File: src/rtl/verification_sequencer.sv
// Write/verify sequencer: streams a loaded image into a target register file,
// optionally reads it back and counts mismatches against the image.
module verification_sequencer #(
  parameter int ADDRESS_SIZE = 6,
  parameter int DATA_SIZE    = 8,
  parameter int LOCATIONS    = 49,
  parameter int READ_LATENCY = 1,
  parameter int ERR_SIZE     = 8
) (
  input  logic                    i_clk,
  input  logic                    i_reset_n,
  input  logic                    i_load_en,
  input  logic [ADDRESS_SIZE-1:0] i_load_addr,
  input  logic [DATA_SIZE-1:0]    i_load_data,
  input  logic                    i_start,
  input  logic [1:0]              i_mode,
  input  logic                    i_abort,
  input  logic [DATA_SIZE-1:0]    i_rdata,
  output logic [ADDRESS_SIZE-1:0] o_address,
  output logic [DATA_SIZE-1:0]    o_data,
  output logic                    o_write_en,
  output logic                    o_read_en,
  output logic                    o_busy,
  output logic                    o_done,
  output logic                    o_aborted,
  output logic                    o_pass,
  output logic [ERR_SIZE-1:0]     o_error_count,
  output logic [ADDRESS_SIZE-1:0] o_first_error_addr
);

  typedef enum logic [2:0] {IDLE, WRITE, READ, DRAIN, DONE} state_t;

  localparam logic [ADDRESS_SIZE-1:0] LAST_ADDR = ADDRESS_SIZE'(LOCATIONS - 1);
  localparam logic [ADDRESS_SIZE:0]   LOC_LIMIT = (ADDRESS_SIZE + 1)'(LOCATIONS);

  state_t                  state_q, state_d;
  logic [1:0]              mode_q, mode_d;
  logic                    write_en_q, write_en_d;
  logic                    read_en_q, read_en_d;
  logic [ADDRESS_SIZE-1:0] addr_q, addr_d;
  logic                    busy_q, busy_d;
  logic                    done_q, done_d;
  logic                    aborted_q, aborted_d;
  logic                    pass_q, pass_d;
  logic [ERR_SIZE-1:0]     err_q, err_d;
  logic [ADDRESS_SIZE-1:0] first_q, first_d;
  logic                    seen_q, seen_d;

  logic [DATA_SIZE-1:0]    image_mem [LOCATIONS];
  logic [ADDRESS_SIZE-1:0] rd_addr;
  logic [DATA_SIZE-1:0]    img_rd_q;

  logic [READ_LATENCY-1:0] vld_q, vld_d;
  logic [ADDRESS_SIZE-1:0] paddr_q [READ_LATENCY];
  logic [ADDRESS_SIZE-1:0] paddr_d [READ_LATENCY];
  logic [DATA_SIZE-1:0]    pexp_q  [READ_LATENCY];
  logic [DATA_SIZE-1:0]    pexp_d  [READ_LATENCY];

  logic flush;
  logic pending;
  logic mismatch;

  // Single read port feeds both the write data path and the expected-data pipeline.
  always_ff @(posedge i_clk) begin
    if (i_load_en && !busy_q && ({1'b0, i_load_addr} < LOC_LIMIT)) begin
      image_mem[i_load_addr] <= i_load_data;
    end
    img_rd_q <= image_mem[rd_addr];
  end

  assign flush = i_abort && busy_q;

  genvar gi;
  generate
    for (gi = 0; gi < READ_LATENCY; gi++) begin : g_pipe
      if (gi == 0) begin : g_head
        assign vld_d[gi]   = read_en_q && !flush;
        assign paddr_d[gi] = addr_q;
        assign pexp_d[gi]  = img_rd_q;
      end else begin : g_tail
        assign vld_d[gi]   = vld_q[gi-1] && !flush;
        assign paddr_d[gi] = paddr_q[gi-1];
        assign pexp_d[gi]  = pexp_q[gi-1];
      end
    end
    if (READ_LATENCY > 1) begin : g_pend
      assign pending = |vld_q[READ_LATENCY-2:0];
    end else begin : g_nopend
      assign pending = 1'b0;
    end
  endgenerate

  assign mismatch = vld_q[READ_LATENCY-1] && !flush &&
                    (i_rdata != pexp_q[READ_LATENCY-1]);

  always_comb begin
    state_d    = state_q;
    mode_d     = mode_q;
    write_en_d = 1'b0;
    read_en_d  = 1'b0;
    addr_d     = '0;
    rd_addr    = '0;
    done_d     = 1'b0;
    aborted_d  = 1'b0;
    pass_d     = pass_q;
    err_d      = err_q;
    first_d    = first_q;
    seen_d     = seen_q;

    if (mismatch) begin
      if (err_q != '1) err_d = err_q + 1'b1;
      if (!seen_q) begin
        seen_d  = 1'b1;
        first_d = paddr_q[READ_LATENCY-1];
      end
    end

    case (state_q)
      IDLE: begin
        if (i_start) begin
          mode_d  = i_mode;
          pass_d  = 1'b0;
          err_d   = '0;
          first_d = '0;
          seen_d  = 1'b0;
          if (i_mode == 2'b10) begin
            state_d   = READ;
            read_en_d = 1'b1;
          end else begin
            state_d    = WRITE;
            write_en_d = 1'b1;
          end
        end
      end
      WRITE: begin
        if (i_abort) begin
          state_d   = IDLE;
          aborted_d = 1'b1;
        end else if (addr_q == LAST_ADDR) begin
          if (mode_q == 2'b01) begin
            state_d = DONE;
            done_d  = 1'b1;
            pass_d  = 1'b1;
          end else begin
            state_d   = READ;
            read_en_d = 1'b1;
          end
        end else begin
          write_en_d = 1'b1;
          addr_d     = addr_q + 1'b1;
          rd_addr    = addr_q + 1'b1;
        end
      end
      READ: begin
        if (i_abort) begin
          state_d   = IDLE;
          aborted_d = 1'b1;
        end else if (addr_q == LAST_ADDR) begin
          state_d = DRAIN;
        end else begin
          read_en_d = 1'b1;
          addr_d    = addr_q + 1'b1;
          rd_addr   = addr_q + 1'b1;
        end
      end
      DRAIN: begin
        // Leave once only the final stage remains; its compare lands this cycle.
        if (i_abort) begin
          state_d   = IDLE;
          aborted_d = 1'b1;
        end else if (!pending) begin
          state_d = DONE;
          done_d  = 1'b1;
          pass_d  = (err_d == '0);
        end
      end
      DONE:    state_d = IDLE;
      default: state_d = IDLE;
    endcase

    busy_d = (state_d == WRITE) || (state_d == READ) || (state_d == DRAIN);
  end

  always_ff @(posedge i_clk or negedge i_reset_n) begin
    if (!i_reset_n) begin
      state_q    <= IDLE;
      mode_q     <= 2'b00;
      write_en_q <= 1'b0;
      read_en_q  <= 1'b0;
      addr_q     <= '0;
      busy_q     <= 1'b0;
      done_q     <= 1'b0;
      aborted_q  <= 1'b0;
      pass_q     <= 1'b0;
      err_q      <= '0;
      first_q    <= '0;
      seen_q     <= 1'b0;
    end else begin
      state_q    <= state_d;
      mode_q     <= mode_d;
      write_en_q <= write_en_d;
      read_en_q  <= read_en_d;
      addr_q     <= addr_d;
      busy_q     <= busy_d;
      done_q     <= done_d;
      aborted_q  <= aborted_d;
      pass_q     <= pass_d;
      err_q      <= err_d;
      first_q    <= first_d;
      seen_q     <= seen_d;
    end
  end

  always_ff @(posedge i_clk or negedge i_reset_n) begin
    if (!i_reset_n) begin
      vld_q <= '0;
      for (int i = 0; i < READ_LATENCY; i++) begin
        paddr_q[i] <= '0;
        pexp_q[i]  <= '0;
      end
    end else begin
      vld_q <= vld_d;
      for (int i = 0; i < READ_LATENCY; i++) begin
        paddr_q[i] <= paddr_d[i];
        pexp_q[i]  <= pexp_d[i];
      end
    end
  end

  assign o_address          = addr_q;
  assign o_data             = write_en_q ? img_rd_q : '0;
  assign o_write_en         = write_en_q;
  assign o_read_en          = read_en_q;
  assign o_busy             = busy_q;
  assign o_done             = done_q;
  assign o_aborted          = aborted_q;
  assign o_pass             = pass_q;
  assign o_error_count      = err_q;
  assign o_first_error_addr = first_q;

endmodule

File: config.mk
export PLATFORM = asap7
export DESIGN_NAME = verification_sequencer
export DESIGN_NICKNAME = d
export VERILOG_FILES = /design/src/rtl/verification_sequencer.sv
export SDC_FILE = /design/constraint.sdc
export NUM_CORES = 1
export LEC_CHECK = 0
export ABC_CLOCK_PERIOD_IN_PS = 263
export BUFFER_PORTS_ARGS = -buffer_cell BUFx2_ASAP7_75t_R
export CAP_MARGIN = 20
export CELL_PAD_IN_SITES_DETAIL_PLACEMENT = 0
export CELL_PAD_IN_SITES_GLOBAL_PLACEMENT = 1
export CORE_MARGIN = 3
export CORE_UTILIZATION = 30
export CORNER = BC
export CTS_BUF_LIST = BUFx4_ASAP7_75t_R BUFx8_ASAP7_75t_R
export CTS_CLUSTER_DIAMETER = 50
export CTS_CLUSTER_SIZE = 14
export DETAILED_ROUTE_END_ITERATION = 10
export PLACE_DENSITY_LB_ADDON = 0.1
export SYNTH_ARGS = -nofsm -noshare
export SYNTH_HDL_FRONTEND = slang
export SYNTH_SLANG_ARGS = --single-unit
File: constraint.sdc
# times in ps, capacitances in fF
create_clock -name i_clk -period 263 [get_ports i_clk]
set_clock_uncertainty 5 [all_clocks]
set_input_delay 13.15 -clock i_clk [delete_from_list [all_inputs] [get_ports i_clk]]
set_output_delay 13.15 -clock i_clk [all_outputs]
set_load 3 [all_outputs]
==> flow_summary.yaml <==
status:
  violations: "negative setup slack"
  status: "complete, but fails checks"
critical_path:
  crit_path_max_fanout: 32
  r2r_cells: 10
  reg2reg_from: "o_address[0]$_DFF_PN0_"
  crit_path_start_kind: "flip-flop"
  end_kind: "flip-flop"
  arrival_ps: 348
  r2r-end: "img_rd_q[6]$_DFF_P_"
  criticalPathCategory: "reg -> reg"
  crit_required_ps: 317
  r2r_slack_ps: -30
routing:
  drc: 0
  wl_per_cell_um: 3.30
  ant_nets: 0
  totalWireLength_um: 9770
  via_count: 23276
  dr.pass1.iters: 4
  first_iter_violations: 504
  vias_per_cell: 7.87
sta:
  worstMarginPinSlew_ps: 177
  postLayoutSetupSlackWorst_ps: -30.3
  slew_viol_final: 0
  layout_min_cycle_time_ps: 293
  max_freq_mhz: 3410
  timing.final.crit_share_pct: 112
  rsz0062_at_grt: "yes"
  max-slew-margin-rel_pct: 44.7
  hold_violations: 0
  finalSetupViolCount: 8
logic_synthesis:
  synthSimpleGateAreaFrac_pct: 16.9
  synth_cells: 2487
  yosys_warnings: 1
  synth_most_common_cell: "AO21x1"
  syn_area_per_cell_um2: 0.127
  synth_cell_types: 45
  synth_top_area_share_pct: 37.0
  synthArstFlopShare_pct: 10.3
  synth_area_leader_cell: "DFFHQNx1"
  synth_ff_type: "DFFHQNx1"
  netlist_top_cells_area: "DFFHQNx1, AO21x1, OA21x2"
  ys_ff_latch: 446
  synthAdderAreaFrac_pct: 0
  synth_compound_gate_area_share_pct: 30.3
  netlist_top_cells_count: "AO21x1, DFFHQNx1, INVx1"
  synth_seq_area_share_pct: 42.5
  synth-xor-area-share_pct: 0.929
  synth_comb_area_leader: "compound AO/OA/AOI/OAI gates"
  syn-cell-area_um2: 315
place:
  port_buffers: 62
  dp_hpwl_um: 6610
  gp_congestion: 0.578
  post_dp_cell_area_um2: 332
  post-place-cells: 2838
floorplanning:
  dieWidth_um: 38.4
  die_h_um: 38.4
  core_um2: 1040
  io_pins: 63
  dieArea_um2: 1480
  start_util_pct: 30.3
  rows: 119
min_path:
  min_path_type: "in -> async"
cells_and_area:
  diodes: 0
  design_area_um2: 348
  layout-drive-gt1-share_pct: 28.3
  areaGrowthSynthToFinish_pct: 10.3
  fin_cells: 2957
  nets: 2679
clock_network:
  htreeDepth: 2
  root_buffer: "BUFx8"
  numClockSinks: 446
  clkLatencyLatePin_ps: 69
  cts_tree: "done"
  clock_path_buffers: 3
  cts_buffers: 37
  clk_pin_slew_worst_paths_ps: 15
power:
  cellLeakagePower_nw: 228
  powerDensity_nw_per_um2: 21500
  p_total_w: 0.00747
  ir_drop_mv: 6.55
global_route:
  grt_first_pass_wirelength_um: 13600
  grt_max_degree: 50
  grt_use_total_pct: 7.58
  grt_overflow: 0
  grt_pass1_vias: 20128
flow_run:
  cap_violations: 0
layout by cell type (no fill, tap or decap), drive strengths merged, types with 3 or more instances in the layout:
cell       synthesis  routed
TIEHI              1      46
OA22              14      14
AO221             11      11
AND5               4       4
AOI21             20      20
XNOR2              8       8
INV              277     278
OR4               64      64
AND2              29      29
NAND2             99      99
OR3               46      46
AND4              25      25
XOR2              10      10
BUF              225     350
OR5                3       3
AO32               6       6
AO21             437     437
NOR2             213     214
OA21             186     186
AND3             103     103
OA211            128     128
DFFASRHQN         46      46
OAI21             94      94
DFFHQN           400     400
AOI211            15      15
AO22              15      15
layer usage:
| layer | routed length, um | vias up | GRT usage, % | part of all wire [%] |
|---|---|---|---|---|
| M4 | 609 | 81 | 1.56 | 6.2 |
| M3 | 4570 | 961 | 14.9 | 47 |
| M2 | 4450 | 13499 | 19.2 | 46 |
| M7 | 0 | - | 0 | 0 |
| M6 | 0 | 0 | 0 | 0 |
| M5 | 136 | 0 | 1.09 | 1.4 |
| M1 | - | 8735 | - | - |
final cells by class:
cell class / instances / area (um^2)
Inverter: 277 / 12.2
Timing Repair Buffer: 303 / 30.7
Tap cell: 298 / 8.69
Clock inverter: 1 / 0.0729
Sequential cell: 446 / 134
Multi-Input combinational cell: 1539 / 152
Clock buffer: 47 / 7.71
Tie cell: 46 / 2.01
Fill cell: 4956 / 691
critical path, cell delays in order, from the launching register on:
cell         delay [ps]
DFFASRHQNx1          43
BUFx6f               17
INVx3                 6
OR5x2                39
BUFx6f               17
BUFx10               22
AND3x1               24
AOI21x1              10
AO221x1              25
AND4x1               26
AO211x2              21
how the worst max path moves through the flow:
stage	startpoint	to	slack [ps]	depth (start not counted)
floorplan	state_q[0]$_DFF_PN0_	img_rd_q[7]$_DFF_P_	-14	9
finish	o_address[0]$_DFF_PN0_	img_rd_q[6]$_DFF_P_	-30	10
global route	state_q[0]$_DFF_PN0_	img_rd_q[3]$_DFF_P_	-34	9
CTS	o_address[1]$_DFF_PN0_	img_rd_q[6]$_DFF_P_	-25	11
global placement	o_address[1]$_DFF_PN0_	img_rd_q[1]$_DFF_P_	-41	9
detailed placement	o_address[1]$_DFF_PN0_	img_rd_q[1]$_DFF_P_	-38	9
flip-flops by register name, indices dropped and copies added, names as in the netlist:
| name | cells |
|---|---|
| image_mem | 392 |
| img_rd_q | 8 |
| mode_q | 2 |
| o_aborted | 1 |
| o_address | 6 |
| o_busy | 1 |
| o_done | 1 |
| o_error_count | 8 |
| o_first_error_addr | 6 |
| o_pass | 1 |
| o_read_en | 1 |
| o_write_en | 1 |
| paddr_q | 6 |
| pexp_q | 8 |
| seen_q | 1 |
| state_q | 2 |
| vld_q | 1 |
power breakdown:
group / switching [W] / total, W / internal (W)
registers: 0.000320 / 0.00361 / 0.00329
logic: 0.00103 / 0.00223 / 0.00120
clock network: 0.000873 / 0.00163 / 0.000753
total: 0.00222 / 0.00747 / 0.00525
timing repair:
action / in CTS / in global routing
setup buffers: 11 / 3
endpoints found under the setup margin: 10 / 11
resized for setup: 29 / 18
hold buffers: 51 / 0
endpoints found under the hold margin: 248 / 0
pin swaps: 7 / 19
gates cloned: 4 / 3
cell families after synthesis:
kind of cell / count (synthesis)
flops: 446
compound gates: 932
other cells: 1
xor+xnor: 18
simple gates: 588
buf+inv: 502
through the flow:
| step | setup TNS, ps | hold WS (ps) | worst slack (ps) | util, % |
|---|---|---|---|---|
| 2_1_floorplan | -114 | -8.75 | -14.3 | - |
| 4_1_cts | -179 | 0.0510 | -25.2 | 33.4 |
| 3_3_place_gp | -292 | 27.7 | -40.8 | 32.0 |
| 3_5_place_dp | -285 | 28.0 | -38.2 | 32.0 |
| 5_1_grt | -277 | 2.64 | -34.1 | 33.5 |
| 6_report | -227 | 4.68 | -30.3 | 33.5 |
Note: power is estimated with default switching activity, not from simulation.
